### src/rtl/rv32i_inst_encode.sv
// rv32i_inst_encode
//   Builds a 32-bit RV32I instruction word from a field-level description
//   (format, opcode, rd/rs1/rs2, funct3/funct7, architectural immediate).
//   This is the inverse of the core's immediate decoders. Each accepted
//   request is range-checked, encoded and queued in a 2-entry output buffer.
//   Saturating counters track popped good and error results.
//
// Ports
//   clk, rst        clock, synchronous active-high reset
//   in_vld/in_rdy   request handshake (accept when both high)
//   in_fmt          0=R 1=I 2=S 3=B 4=U 5=J, 6/7 illegal
//   in_opcode, in_rd, in_rs1, in_rs2, in_funct3, in_funct7, in_imm
//                   instruction fields; in_imm is already sign-extended
//   out_vld/out_rdy result handshake (pop when both high)
//   out_inst        encoded word (0 when out_err)
//   out_err         immediate not representable or illegal format
//   good_cnt        popped results with out_err=0, saturating
//   err_cnt         popped results with out_err=1, saturating
module rv32i_inst_encode #(
    parameter int CNT_W = 16
) (
    input  logic             clk,
    input  logic             rst,
    input  logic             in_vld,
    output logic             in_rdy,
    input  logic [2:0]       in_fmt,
    input  logic [6:0]       in_opcode,
    input  logic [4:0]       in_rd,
    input  logic [4:0]       in_rs1,
    input  logic [4:0]       in_rs2,
    input  logic [2:0]       in_funct3,
    input  logic [6:0]       in_funct7,
    input  logic [31:0]      in_imm,
    output logic             out_vld,
    input  logic             out_rdy,
    output logic [31:0]      out_inst,
    output logic             out_err,
    output logic [CNT_W-1:0] good_cnt,
    output logic [CNT_W-1:0] err_cnt
);

    localparam logic [2:0] FMT_R = 3'd0;
    localparam logic [2:0] FMT_I = 3'd1;
    localparam logic [2:0] FMT_S = 3'd2;
    localparam logic [2:0] FMT_B = 3'd3;
    localparam logic [2:0] FMT_U = 3'd4;
    localparam logic [2:0] FMT_J = 3'd5;

    // An immediate fits in N signed bits when everything from the sign bit
    // upward is a copy of that sign bit.
    logic s12_ok;   // fits 12-bit signed (I/S)
    logic s13_ok;   // fits 13-bit signed (B)
    logic s21_ok;   // fits 21-bit signed (J)

    assign s12_ok = (&in_imm[31:11]) | ~(|in_imm[31:11]);
    assign s13_ok = (&in_imm[31:12]) | ~(|in_imm[31:12]);
    assign s21_ok = (&in_imm[31:20]) | ~(|in_imm[31:20]);

    logic [31:0] enc_inst;
    logic        enc_err;

    always_comb begin
        enc_inst = '0;
        enc_err  = 1'b0;
        case (in_fmt)
            FMT_R: begin
                enc_inst = {in_funct7, in_rs2, in_rs1, in_funct3, in_rd, in_opcode};
            end
            FMT_I: begin
                enc_err  = ~s12_ok;
                enc_inst = {in_imm[11:0], in_rs1, in_funct3, in_rd, in_opcode};
            end
            FMT_S: begin
                enc_err  = ~s12_ok;
                enc_inst = {in_imm[11:5], in_rs2, in_rs1, in_funct3,
                            in_imm[4:0], in_opcode};
            end
            FMT_B: begin
                enc_err  = ~s13_ok | in_imm[0];
                enc_inst = {in_imm[12], in_imm[10:5], in_rs2, in_rs1, in_funct3,
                            in_imm[4:1], in_imm[11], in_opcode};
            end
            FMT_U: begin
                enc_err  = |in_imm[11:0];
                enc_inst = {in_imm[31:12], in_rd, in_opcode};
            end
            FMT_J: begin
                enc_err  = ~s21_ok | in_imm[0];
                enc_inst = {in_imm[20], in_imm[10:1], in_imm[11], in_imm[19:12],
                            in_rd, in_opcode};
            end
            default: begin
                enc_err = 1'b1;
            end
        endcase
        // Rejected requests carry a zero word so nothing half-encoded leaks out.
        if (enc_err)
            enc_inst = '0;
    end

    // 2-entry output buffer
    logic [1:0][31:0] buf_inst;
    logic [1:0]       buf_err;
    logic             wr_ptr;
    logic             rd_ptr;
    logic [1:0]       count;
    logic             push;
    logic             pop;

    // in_rdy comes only from registered count, so there is no path from out_rdy.
    assign in_rdy   = (count != 2'd2);
    assign out_vld  = (count != 2'd0);
    assign out_inst = buf_inst[rd_ptr];
    assign out_err  = buf_err[rd_ptr];
    assign push     = in_vld & in_rdy;
    assign pop      = out_vld & out_rdy;

    always_ff @(posedge clk) begin
        if (rst) begin
            buf_inst <= '0;
            buf_err  <= '0;
            wr_ptr   <= 1'b0;
            rd_ptr   <= 1'b0;
            count    <= 2'd0;
            good_cnt <= '0;
            err_cnt  <= '0;
        end else begin
            if (push) begin
                buf_inst[wr_ptr] <= enc_inst;
                buf_err[wr_ptr]  <= enc_err;
                wr_ptr           <= ~wr_ptr;
            end
            if (pop) begin
                rd_ptr <= ~rd_ptr;
                if (buf_err[rd_ptr]) begin
                    if (err_cnt != '1)
                        err_cnt <= err_cnt + CNT_W'(1);
                end else begin
                    if (good_cnt != '1)
                        good_cnt <= good_cnt + CNT_W'(1);
                end
            end
            case ({push, pop})
                2'b10:   count <= count + 2'd1;
                2'b01:   count <= count - 2'd1;
                default: count <= count;
            endcase
        end
    end

endmodule

### config.mk
export PLATFORM = ihp-sg13g2
export DESIGN_NAME = rv32i_inst_encode
export DESIGN_NICKNAME = d
export VERILOG_FILES = /design/src/rtl/rv32i_inst_encode.sv
export SDC_FILE = /design/constraint.sdc
export NUM_CORES = 1
export LEC_CHECK = 0
export BUFFER_PORTS_ARGS = -buffer_cell sg13g2_buf_2
export CAP_MARGIN = 20
export CORE_ASPECT_RATIO = 0.9
export CORE_MARGIN = 20
export CORE_UTILIZATION = 38
export CTS_BUF_LIST = sg13g2_buf_8 sg13g2_buf_16
export DETAILED_ROUTE_END_ITERATION = 6
export PLACE_DENSITY = 0.59
export REMOVE_ABC_BUFFERS = 1
export SYNTH_ARGS = -nofsm -noshare
export SYNTH_HDL_FRONTEND = slang
export SYNTH_SLANG_ARGS = --single-unit
### constraint.sdc
create_clock -name clk -period 2.5 [get_ports clk]
set_input_delay 0.5 -clock clk [delete_from_list [all_inputs] [get_ports clk]]
set_output_delay 0.5 -clock clk [all_outputs]
set_load 0.02 [all_outputs]
# Word level (Yosys, flattened, before mapping)
# Cells that the tools add are included.
# W data, S select, Z words.
# word_totals
word_cells	69
inputBits	71
ff_bits	102
output_inout_bits	67
# classes
n_addsub	4
n_mux	14
n_bitwise	16
n_lt_le_gt_ge	3
reduce_logical	14
eq_ne	10
# op_table
op	n
$pmux W32 S6	1
$mux W32	4
$bwmux W64	1
$add A16 B1 Y16 const B	2
$demux W32 S1	1
$ne A16 B16 Y1 const B	2
$reduce_or A12 Y1	2
$reduce_and A21 Y1	1
$reduce_or A21 Y1	1
$reduce_and A20 Y1	1
$reduce_or A20 Y1	1
$reduce_and A12 Y1	1
$not A1 Y1	9
$eq A3 B2 Y1 const B	2
$eq A3 B3 Y1 const B	2
$reduce_and A3 Y1	2
$or A1 B1 Y1	5
$pmux W1 S5	1
$lt A1 B2 Y1 const B	2
$pmux W2 S2	1
$reduce_bool A2 Y1	2
$eq A3 B1 Y1 const B	1
$logic_not A3 Y1	1
$mux W1	3
11 further kinds	12

# Depth between registers and ports, before layout
# Gate-level depths: netlist (run 1).
# depth
depth_word	8
mapped_depth	9
mapped_depth_nobuf	6

# Worst setup path after synthesis (run 1)
# Ideal clock, no wire load.
# synth_timing
path_type	input to register
from	input in_imm[13]
to	register buf_inst[38] (netlist name)
cell_stages	8
arrival_time_ns	1.410
required_ns	2.372
path_buffers	2
setup_time_ns	0.128
path_slack_ns	0.962
cell_sequence	nor4_1 and3_1 a221oi_1 mux2_1 a21o_1 buf_8 buf_16 o21ai_1
# synth_via
elab_chain_len	8
word_cells_on_any_way	14
classes_between	mux (3); bitwise (7); reduce/logical (4)
# synth_rtl
element	line	text
from (decl)	33	input logic [31:0] in_imm,
$reduce_or A20 Y1	56	assign s13_ok = (&in_imm[31:12]) | ~(|in_imm[31:12]);
$not A1 Y1	56	
$or A1 B1 Y1	56	
$not A1 Y1	79	enc_err = ~s13_ok | in_imm[0];
$or A1 B1 Y1	79	
$pmux W1 S5 *	65	case (in_fmt)
$mux W32 *	97	if (enc_err)
$bwmux W64 *	129	buf_inst[wr_ptr] <= enc_inst;
to (signal, indexed assignment)	129	
to (decl)	102	logic [1:0][31:0] buf_inst;
# Every way passes the cells marked *; elsewhere a longest branch is shown, timed or not.
# A chain may end at the register's enable or synchronous reset.

# Worst setup path after layout (run 1)
# layout_timing
from	register rd_ptr
to	output out_inst[14]
# layout_via
elab_chain_len	2
# layout_rtl
element	line	text
from (decl)	105	logic rd_ptr;
from (signal assigned)	134	rd_ptr <= ~rd_ptr;
$mux W32 (not written as such) (2 in series)	113	assign out_inst = buf_inst[rd_ptr];
to (decl)	36	output logic [31:0] out_inst,
# No other way between the ends. The select of a mux whose other input is x is not followed.

==> flow_summary_export.csv, run 1 <==
group,metric,value,unit
floorplanning,die_width,217,um
sta,period_needed,1.86,ns
status,violations,"fanout limit",
pwr,p_per_area,306,mW/mm2
pwr,swShare,0.176,
logic_synthesis,synth-main-ff-cell,"dfrbpq_1",
sta,setup_viol,0,
detailed_routing,wl_per_cell,26.3,um
cts,cts_resized,0,
global_route,grt_pass1_vias,5506,
detailed_routing,wl_metal3,11.5,mm
placement,gp_congestion,0.550,
detailed_routing,drtIter0Drc,254,
cts,root_buffer,"buf_8",
layout,area_growth,23.6,%
logic_synthesis,synth-compound-area-share,0.118,
sta,fmax,539,MHz
logic_synthesis,synth_comb_area_leader,"simple AND/OR/NAND/NOR gates",
layout,n_fill_cell,1661,
placement,dp.final_hpwl,19.7,mm
critical_path,critical_path_class,"register to output pin",
global_route,grt_max_degree,17,
logic_synthesis,synth-seq-cells,102,
floorplanning,ioPinCount,138,
cts,cts_buffers,17,
sta,hold_viol,0,
logic_synthesis,yosysWarningCount,1,
sta,relSlewSlack,0.861,
detailed_routing,vias,5285,
critical_path,reg2reg_depth,7,
floorplanning,dieArea,0.0434,mm2
critical_path,endpoint_kind,"output pin",
detailed_routing,drc_errors,0,
layout,layout-drive-gt1-share,0.180,
sta,drv_fanout,1,
sta,timing.final.crit_share,0.742,
detailed_routing,antenna_left,0,
global_route,antenna_found_initial,0,
critical_path,arrival,1.36,ns
sta,tightest_slew,0.349,ns
placement,portBuffers,137,
floorplanning,dieHeight,200,um
run,maxCapViolCount,0,
sta,worst_hold_slack,0.285,ns
logic_synthesis,muxShareOfSynthArea,0.0676,
critical_path,required,2.00,ns
detailed_routing,drt_wl_total,24.5,mm
logic_synthesis,yosys-top-cells-area,"dfrbpq_1 46%, o21ai_1 7.1%, mux2_1 6.6%, nand3_1 6.6%, nand2_1 5.3%",
cts,htree_levels,4,
floorplanning,rows,41,
detailed_routing,first_pass_iters,4,
logic_synthesis,synth_top_area_frac,0.464,
pwr,vdd_drop_max,7400,uV
global_route,grtUsageTotal,0.0763,
layout,diodes,0,
logic_synthesis,yosys.area_share.simple,0.242,
pwr,leakage,0.944,uW
pwr,combPwrFrac,0.085,
worst_hold_path,hold_path_class,"register to register",
sta,fin_setup_tns,0,ns
logic_synthesis,synth_area,0.0108,mm2
logic_synthesis,syn_inst,659,
detailed_routing,vias_per_cell,5.67,
cts,cts_hold_buf,0,
pwr,internal-power,3350,uW
cts,cts_setup_buffers,0,
pwr,seq_power_share,0.557,
cts,path_clk_slew,0.03,ns
sta,clock_skew,0.00430,ns
logic_synthesis,ys_types,36,
layout,nets,995,
cts,cts.sinks,102,
placement,pre_cts_ws,0.404,ns
detailed_routing,wl_metal2,12.3,mm
floorplanning,fp.coreArea,0.0275,mm2
cts,cts_tree,"done",
logic_synthesis,synth_xor_area_frac,0.0378,
pwr,power,4070,uW
status,status,"finished, violations left",
pwr,switching_power,714,uW
cts,insertion_delay,0.30,ns
global_route,grt_pass1_wl,37.8,mm
sta,fin_ws,0.645,ns
floorplanning,initial_core_util,0.392,
critical_path,path_max_fanout,7,
logic_synthesis,synth_top_cell_by_area,"dfrbpq_1",
detailed_routing,metal4WireLength,582,um
logic_synthesis,yosysSeqAreaShare,0.464,
worst_hold_path,holdPathStages,2,
cts,clk_path_buf_depth,2,
global_route,globalRouteOverflowTotal,0,
logic_synthesis,avgSynthCellArea,16.3,um2
sta,rsz0062_at_grt,"no",
pwr,pwr-share-clk,0.358,
critical_path,cp-start-kind,"register",
floorplanning,taps,0,
sta,slew_viol_final,0,
critical path, stage by stage (launching register included):
cell	delay, ns
dfrbpq_1	0.26
buf_1	0.21
buf_1	0.25
mux2_1	0.23
buf_2	0.11
area by class of cell:
type	instances	area, um2	share of cell area
repair buffers	198	1690	0.127
clock buffers	17	749	0.0564
flip-flops and latches	102	5000	0.376
clock inverters	10	54.4	0.00409
multi-input cells	492	5000	0.376
inverters	11	61.7	0.00464
tie cells	102	740	0.0557
metal layers:
| metal | GRT usage | vias up | part of all wire |
|---|---|---|---|
| Metal5 | 0 | - | 0 |
| Metal4 | 0.00124 | 0 | 0.024 |
| Metal3 | 0.130 | 93 | 0.47 |
| Metal2 | 0.180 | 2367 | 0.50 |
| Metal1 | - | 2825 | - |
Yosys cell counts, types with 4 or more instances:
cell type / n
buf_1: 36
nor2_1: 42
or3_1: 8
a21oi_1: 19
buf_16: 6
buf_8: 4
nand2_1: 78
and3_1: 9
nand3_1: 78
o21ai_1: 84
dfrbpq_1: 102
or2_1: 8
and2_1: 4
mux2_1: 39
nor4_1: 9
nor2_2: 4
buf_2: 7
nand2b_1: 9
inv_1: 10
a21o_1: 5
xnor2_1: 16
nor2b_1: 11
a22oi_1: 22
and4_1: 6
xor2_1: 12
nor3_1: 10
nand4_1: 11
cells by family (layout without fill, tap and decap cells):
| family | Yosys count | in the layout |
|---|---|---|
| mux | 40 | 40 |
| simple gates | 292 | 292 |
| xor+xnor | 28 | 28 |
| other cells | 1 | 102 |
| flops | 102 | 102 |
| buf+inv | 64 | 236 |
| compound gates | 132 | 132 |
cells in the final DEF, fill, tap and decap left out, types with 12 or more instances in the layout:
master	instances
buf_16	16
nor2_1	42
xor2_1	12
xnor2_1	16
o21ai_1	84
dfrbpq_1	102
tiehi	102
nand2_1	78
inv_1	20
nand3_1	78
buf_2	140
a21oi_1	19
a22oi_1	22
mux2_1	39
buf_1	58
path summary, 6_finish.rpt:
check | start | endpoint | slack, ns
setup / recovery | rd_ptr | out_inst[14] | 0.64
hold reg to reg | buf_inst[53] | buf_inst[53] | 0.28
setup reg to reg | count[0] | buf_inst[40] | 0.99
hold / removal | buf_inst[53] | buf_inst[53] | 0.28
sequential cells by signal, indices dropped and copies added, names as in the netlist:
name and count:
count 2, err_cnt 16, rd_ptr 1, wr_ptr 1, buf_inst 64, buf_err 2
good_cnt 16
through the flow:
step / area (um2) / util / instances
2_1_floorplan: 10800 / - / 707
3_3_place_gp: 12500 / 0.455 / 905
3_5_place_dp: 12500 / 0.455 / 905
4_1_cts: 13300 / 0.484 / 932
5_1_grt: 13300 / 0.484 / 932
6_report: 13300 / 0.484 / 932
power groups by stage:
stage               logic (uW)  registers (uW)  clock network, uW
floorplan                  173            2290                  0
global placement           344            2280                  0
detailed placement         345            2290                  0
CTS                        347            2260               1490
global route               384            2270               1540
finish                     345            2260               1460
Note: power is estimated with default switching activity, not from simulation.
==> run 2, diff against run 1 <==
--- a/config.mk
+++ b/config.mk
@@ -5,6 +5,7 @@
 export SDC_FILE = /design/constraint.sdc
 export NUM_CORES = 1
 export LEC_CHECK = 0
+export ABC_AREA = 1
 export BUFFER_PORTS_ARGS = -buffer_cell sg13g2_buf_2
 export CAP_MARGIN = 20
 export CORE_ASPECT_RATIO = 0.9
@@ -12,7 +13,7 @@
 export CORE_UTILIZATION = 38
 export CTS_BUF_LIST = sg13g2_buf_8 sg13g2_buf_16
 export DETAILED_ROUTE_END_ITERATION = 6
-export PLACE_DENSITY = 0.59
+export PLACE_DENSITY = 0.62
 export REMOVE_ABC_BUFFERS = 1
 export SYNTH_ARGS = -nofsm -noshare
 export SYNTH_HDL_FRONTEND = slang
==> constraint.sdc (replaced) <==
create_clock -name clk -period 1.52 [get_ports clk]
set_input_delay 0.304 -clock clk [delete_from_list [all_inputs] [get_ports clk]]
set_output_delay 0.304 -clock clk [all_outputs]
set_load 0.02 [all_outputs]
==> run 2 against run 1 <==
  * The run ends with fanout limit, setup timing unresolved
  * Sequential share of layout area fell by 2.7 points
  * Critical path depth rose by 9
  * Count of clock-buffer cells in the layout did not move
  * Critical path type is now register to register
==> flow_summary_export.csv, run 2 <==
group,metric,value,unit
status,status,"finished, violations left",
status,violations,"fanout limit, setup timing",
sta,setup_viol,10,
worst_hold_path,holdPathStages,3,
detailed_routing,drc_errors,0,
floorplanning,rows,40,
floorplanning,initial_core_util,0.395,
logic_synthesis,avgSynthCellArea,15.2,um2
sta,worst_hold_slack,0.196,ns
critical_path,cpMostUsedCell,"nor3_2",
layout,top_regs,"buf_inst (64), err_cnt (16), good_cnt (16)",
logic_synthesis,yosys-top-cells-count,"130 x nand2_1, 102 x dfrbpq_1, 80 x o21ai_1, 53 x a21oi_1, 49 x nor2_1",
layout,final_cell_mix,"152 x buf_2, 131 x buf_1, 119 x nand2_1",
sta,fmax,632,MHz
layout,final_core_util,0.545,
cts,cts.sinks,102,
critical_path,cp_slowest_cell,"dfrbpq_2",
logic_synthesis,ys_types,29,
logic_synthesis,synth-main-ff-cell,"dfrbpq_1",
cts,cts_buffers,17,
critical_path,timing.rr.start,"good_cnt[1]",
worst_hold_path,whs_endpoint,"buf_inst[34]",
logic_synthesis,yosysWarningCount,1,
critical_path,regToRegSetupSlack,-0.06,ns
global_route,grt_pass1_wl,36.8,mm
cts,cts_tree,"done",
floorplanning,die_width,214,um
detailed_routing,wl_metal2,11.7,mm
critical_path,path_max_fanout,5,
layout,n_fill_cell,1538,
global_route,grt_pass1_vias,5920,
logic_synthesis,synth_top_cell_by_area,"dfrbpq_1",
logic_synthesis,synth.most_common_cell,"nand2_1",
detailed_routing,wl_per_cell,22.0,um
critical_path,arrival,1.76,ns
detailed_routing,antenna_left,0,
placement,gp_congestion,0.604,
pwr,combPwrFrac,0.181,
floorplanning,fp.coreArea,0.0263,mm2
sta,fin_setup_tns,-0.389,ns
layout,nets,1137,
detailed_routing,vias_per_cell,5.10,
detailed_routing,first_pass_iters,4,
placement,portBuffers,137,
cts,clk_path_buf_depth,2,
layout,area_growth,37.9,%
pwr,switching_power,1700,uW
sta,hold_viol,0,
floorplanning,dieArea,0.0422,mm2
pwr,swShare,0.215,
cts,path_clk_slew,0.03,ns
critical_path,critical_path_class,"register to register",
global_route,antenna_found_initial,0,
worst_hold_path,hp-start,"in_opcode[2]",
logic_synthesis,synth-seq-cells,102,
logic_synthesis,synth_top_area_frac,0.480,
cts,root_buffer,"buf_8",
pwr,leakage,0.820,uW
detailed_routing,drt_wl_total,23.6,mm
critical_path,cp_cell_sequence,"nand2_2, nor3_2, nand4_1, buf_2, nor3_2, nand4_1, nor3_2, nand3_1, buf_4, buf_8, nand3_1, nand2_1, nor2_1",
placement,pre_cts_ws,-0.236,ns
placement,dp.final_hpwl,19.0,mm
critical_path,r2r_end,"good_cnt[2]",
pwr,power,7870,uW
critical_path,endpoint_kind,"register",
layout,top_register,"buf_inst",
cts,htree_levels,4,
global_route,grtUsageTotal,0.0754,
sta,rsz0062_at_grt,"yes",
sta,relSlewSlack,0.914,
pwr,pwr-share-clk,0.305,
layout,largest_register_ffs,64,
sta,clock_skew,0.00381,ns
sta,slew_viol_final,0,
critical_path,cp-start-kind,"register",
critical_path,slowest_delay,0.19,ns
cts,insertion_delay,0.30,ns
logic_synthesis,synth_area,0.0104,mm2
layout,final_common_cell,"buf_2",
detailed_routing,metal4WireLength,217,um
pwr,seq_power_share,0.514,
sta,period_needed,1.58,ns
sta,drv_fanout,1,
detailed_routing,vias,5475,
logic_synthesis,syn_inst,684,
run,maxCapViolCount,0,
global_route,grt_max_degree,17,
pwr,p_per_area,549,mW/mm2
pwr,internal-power,6180,uW
critical_path,required,1.70,ns
detailed_routing,drtIter0Drc,166,
floorplanning,taps,0,
floorplanning,ioPinCount,138,
detailed_routing,wl_metal3,11.7,mm
floorplanning,dieHeight,197,um
worst_hold_path,hold_path_class,"input port to register",
layout,diodes,0,
logic_synthesis,yosysSeqAreaShare,0.480,
sta,fin_ws,-0.0627,ns
sta,tightest_slew,0.215,ns
cts,cts_hold_buf,0,
global_route,globalRouteOverflowTotal,0,
logic_synthesis,yosys-top-cells-area,"dfrbpq_1 48%, nand2_1 9.1%, o21ai_1 7.0%, mux2_1 5.8%, a21oi_1 4.6%",
pwr,vdd_drop_max,7210,uV
sta,timing.final.crit_share,1.04,
layout,layout-drive-gt1-share,0.235,
critical_path,reg2reg_depth,13,
==> run 2: cell types whose count changed after synthesis, sizes merged, moves of 11 or more <==
cell / before / now
a21oi: 20 / 55
buf: 53 / 36
inv: 11 / 44
nand2: 78 / 134
nand3: 78 / 47
nor2: 46 / 69
nor2b: 11 / 0
xor2: 12 / 1
==> run 2: cell type report <==
| class | count | area, um2 | area share |
|---|---|---|---|
| flip-flops and latches | 102 | 5010 | 0.349 |
| multi-input cells | 500 | 4890 | 0.340 |
| repair buffers | 299 | 2640 | 0.184 |
| clock buffers | 17 | 749 | 0.0522 |
| tie cells | 102 | 740 | 0.0516 |
| inverters | 44 | 274 | 0.0191 |
| clock inverters | 10 | 54.4 | 0.00379 |
==> run 2: how the worst max path moves through the flow <==
stage | to | start | cells past startpoint
final | good_cnt[2] | good_cnt[1] | 13
after floorplan | buf_err[0] | count[0] | 5
after detailed placement | buf_inst[32] | in_imm[26] | 11
after CTS | good_cnt[12] | good_cnt[1] | 12
after global routing | err_cnt[7] | err_cnt[1] | 12
after global placement | buf_inst[49] | in_imm[26] | 11
==> run 2: layer usage <==
layer | GRT usage | up-vias | part of all wire
Metal1 | - | 3057 | -
Metal4 | 0 | 0 | 0.0092
Metal2 | 0.166 | 2366 | 0.50
Metal5 | 0 | - | 0
Metal3 | 0.137 | 52 | 0.49
==> run 2: per-stage QoR <==
step	cell area, um2	cells
6_report	14400	1074
5_1_grt	14400	1074
4_1_cts	14200	1074
3_5_place_dp	13200	1034
3_3_place_gp	13200	1034
2_1_floorplan	10800	748
==> run 2: kinds of logic (layout without fill, tap and decap cells) <==
group / Yosys count / count (layout) / synth area share
simple gates: 295 / 295 / 0.237
compound gates: 149 / 149 / 0.134
flops: 102 / 102 / 0.480
buf+inv: 81 / 370 / 0.0586
mux: 33 / 33 / 0.0575
xor+xnor: 23 / 23 / 0.0321
other cells: 1 / 102 / 0.000697
==> run 2: power by group through the flow <==
stage                     Clock [uW]  Combinational [uW]  Sequential [uW]
after global routing            2570                1580             4060
after floorplan                    0                 724             4140
after global placement             0                1370             4070
after CTS                       2460                1390             4040
after detailed placement           0                1370             4070
final                           2400                1430             4040
==> run 2: repair_timing <==
item,CTS,global route
setup endpoints to repair,26,74
setup buffers,13,3
gates cloned,0,0
resized for setup,5,39
pin swaps,1,5
hold endpoints to repair,0,0
==> run 2: worst max-delay path: cells and delay by family, from the launching register on <==
kind	cells	cell delay [ns]
flip-flops	1	0.19
buffers and inverters	3	0.33
AND/OR/NAND/NOR	10	0.95
==> run 3, diff against run 2 <==
--- a/config.mk
+++ b/config.mk
@@ -10,10 +10,10 @@
 export CAP_MARGIN = 20
 export CORE_ASPECT_RATIO = 0.9
 export CORE_MARGIN = 20
-export CORE_UTILIZATION = 38
+export CORE_UTILIZATION = 49
 export CTS_BUF_LIST = sg13g2_buf_8 sg13g2_buf_16
 export DETAILED_ROUTE_END_ITERATION = 6
-export PLACE_DENSITY = 0.62
+export PLACE_DENSITY = 0.77
 export REMOVE_ABC_BUFFERS = 1
 export SYNTH_ARGS = -nofsm -noshare
 export SYNTH_HDL_FRONTEND = slang
==> run 3 against run 2 <==
  * Setup slack better by 0.019 ns
  * Non-clock buffer count down 8
  * The flow still finishes with violations (fanout limit, setup timing)
  * First-iteration DRC count up 100%
  * Die area down 18%
  * Sequential share of layout area up 0.13 points
  * Critical path depth down 2
  * Total power down 0.10%
  * Clock skew up 0.00084 ns
  * Register-to-register slack better by 0.02 ns
==> flow_summary_export.csv, run 3 (synthesis gave the netlist of run 2 again) <==
group,metric,value,unit
layout,multiInputGateArea,0.00486,mm2
cts,insertion_delay,0.30,ns
layout,area_growth,37.5,%
layout,diodes,0,
detailed_routing,wl_metal2,11.8,mm
sta,drv_fanout,1,
sta,tightest_slew,0.273,ns
worst_hold_path,hold_path_class,"input port to register",
layout,final_common_cell,"buf_2",
placement,pre_cts_ws,-0.229,ns
pwr,vdd_drop_max,8510,uV
placement,portBuffers,137,
pwr,swShare,0.215,
critical_path,critical_path_class,"register to register",
floorplanning,dieHeight,178,um
floorplanning,initial_core_util,0.514,
cts,cts.sinks,102,
critical_path,required,1.68,ns
pwr,pwr-share-clk,0.305,
cts,clk_path_buf_depth,2,
detailed_routing,first_pass_iters,4,
detailed_routing,metal4WireLength,436,um
global_route,grt_pass1_vias,5847,
placement,dp.final_hpwl,18.4,mm
sta,fin_setup_tns,-0.383,ns
detailed_routing,wl_metal3,11.1,mm
floorplanning,taps,0,
critical_path,slowest_delay,0.19,ns
sta,clock_skew,0.00465,ns
pwr,leakage,0.461,uW
global_route,grt_max_degree,17,
layout,nets,1129,
pwr,p_per_area,550,mW/mm2
sta,fmax,639,MHz
status,violations,"fanout limit, setup timing",
sta,slew_viol_final,0,
critical_path,arrival,1.73,ns
sta,timing.final.crit_share,1.03,
detailed_routing,drt_wl_total,23.4,mm
critical_path,cp-start-kind,"register",
cts,cts_tree,"done",
detailed_routing,drtIter0Drc,337,
pwr,combPwrFrac,0.180,
layout,final_cell_mix,"153 x buf_2, 125 x nand2_1, 124 x buf_1",
pwr,switching_power,1690,uW
detailed_routing,drc_errors,0,
layout,register_area,0.00501,mm2
global_route,grtUsageTotal,0.0909,
critical_path,endpoint_kind,"register",
sta,relSlewSlack,0.891,
critical_path,cp_slowest_cell,"dfrbpq_2",
detailed_routing,vias,5602,
layout,layout-drive-gt1-share,0.227,
sta,hold_viol,0,
layout,final_core_util,0.706,
critical_path,path_max_fanout,4,
pwr,power,7870,uW
sta,worst_hold_slack,0.176,ns
cts,path_clk_slew,0.03,ns
floorplanning,die_width,194,um
placement,gp_congestion,0.610,
layout,top_regs,"buf_inst (64), err_cnt (16), good_cnt (16)",
global_route,globalRouteOverflowTotal,0,
sta,period_needed,1.56,ns
cts,root_buffer,"buf_8",
global_route,antenna_found_initial,0,
sta,fin_ws,-0.0440,ns
floorplanning,dieArea,0.0345,mm2
cts,htree_levels,4,
floorplanning,fp.coreArea,0.0203,mm2
pwr,seq_power_share,0.515,
cts,cts_buffers,17,
sta,rsz0062_at_grt,"yes",
floorplanning,rows,35,
layout,top_register,"buf_inst",
pwr,internal-power,6170,uW
layout,largest_register_ffs,64,
sta,setup_viol,23,
global_route,grt_pass1_wl,36.4,mm
run,maxCapViolCount,0,
status,status,"finished, violations left",
layout,n_fill_cell,974,
detailed_routing,wl_per_cell,21.9,um
detailed_routing,vias_per_cell,5.26,
critical_path,cp_cell_sequence,"nand2_2, nor3_2, nand4_1, nor3_2, nand4_1, nor3_2, nand3_1, nand2_2, buf_8, nand2_2, a21oi_1",
detailed_routing,antenna_left,0,
floorplanning,ioPinCount,138,
## run 3: cell types whose count changed in the layout (fill, tap and decap cells not counted), moves of 2 or more
cell / delta
nor2_2: -3
dfrbpq_1: -2
inv_2: -2
a21oi_2: -3
dfrbpq_2: +2
buf_1: -7
nand2_2: -6
buf_4: -3
nand2_1: +6
nor2_1: +3
buf_16: +2
a21oi_1: +3
## run 3: metrics by stage
stage,cells,instance area [um2]
CTS,1063,14100
global placement,1025,13200
finish,1066,14300
global route,1066,14300
floorplan,748,10800
detailed placement,1025,13200
## run 3: final cells by class
class	count	area share
clock inverter	10	0.00380
multi-input combinational	500	0.339
timing repair buffer	291	0.183
inverter	44	0.0193
sequential	102	0.350
tie	102	0.0517
clock buffer	17	0.0524
## run 3: path summary, 6_finish.rpt
kind | from | slack (ns) | to | cells after the start
max | good_cnt[1] | -0.04 | good_cnt[10] | 11
min | rst | 0.18 | err_cnt[10] | 2
min reg2reg | buf_inst[37] | 0.29 | buf_inst[37] | 2
max reg2reg | good_cnt[1] | -0.04 | good_cnt[10] | 11
## run 3: critical path, delay by kind of cell, from the launching register on
kind | cells | cell delay [ns]
compound gates | 1 | 0.07
buf+inv | 1 | 0.11
simple gates | 9 | 1.05
flops | 1 | 0.19
## run 3: routing by layer
layer	share of wire	track usage
Metal2	0.51	0.213
Metal3	0.47	0.156
Metal4	0.019	0
Metal5	0.0015	0
## run 3: what timing repair did
item / CTS / global route
hold buffers: 0 / 0
setup buffers: 11 / 6
endpoints found under the setup margin: 26 / 68
gates cloned: 0 / 0
resized for setup: 8 / 32
pin swaps: 2 / 10
## run 3: power by group through the flow
stage / Combinational [uW] / Sequential (uW) / Clock, uW
floorplan: 724 / 4140 / 0
global placement: 1340 / 4070 / 0
detailed placement: 1360 / 4070 / 0
CTS: 1390 / 4050 / 2440
global route: 1570 / 4060 / 2530
finish: 1410 / 4050 / 2400
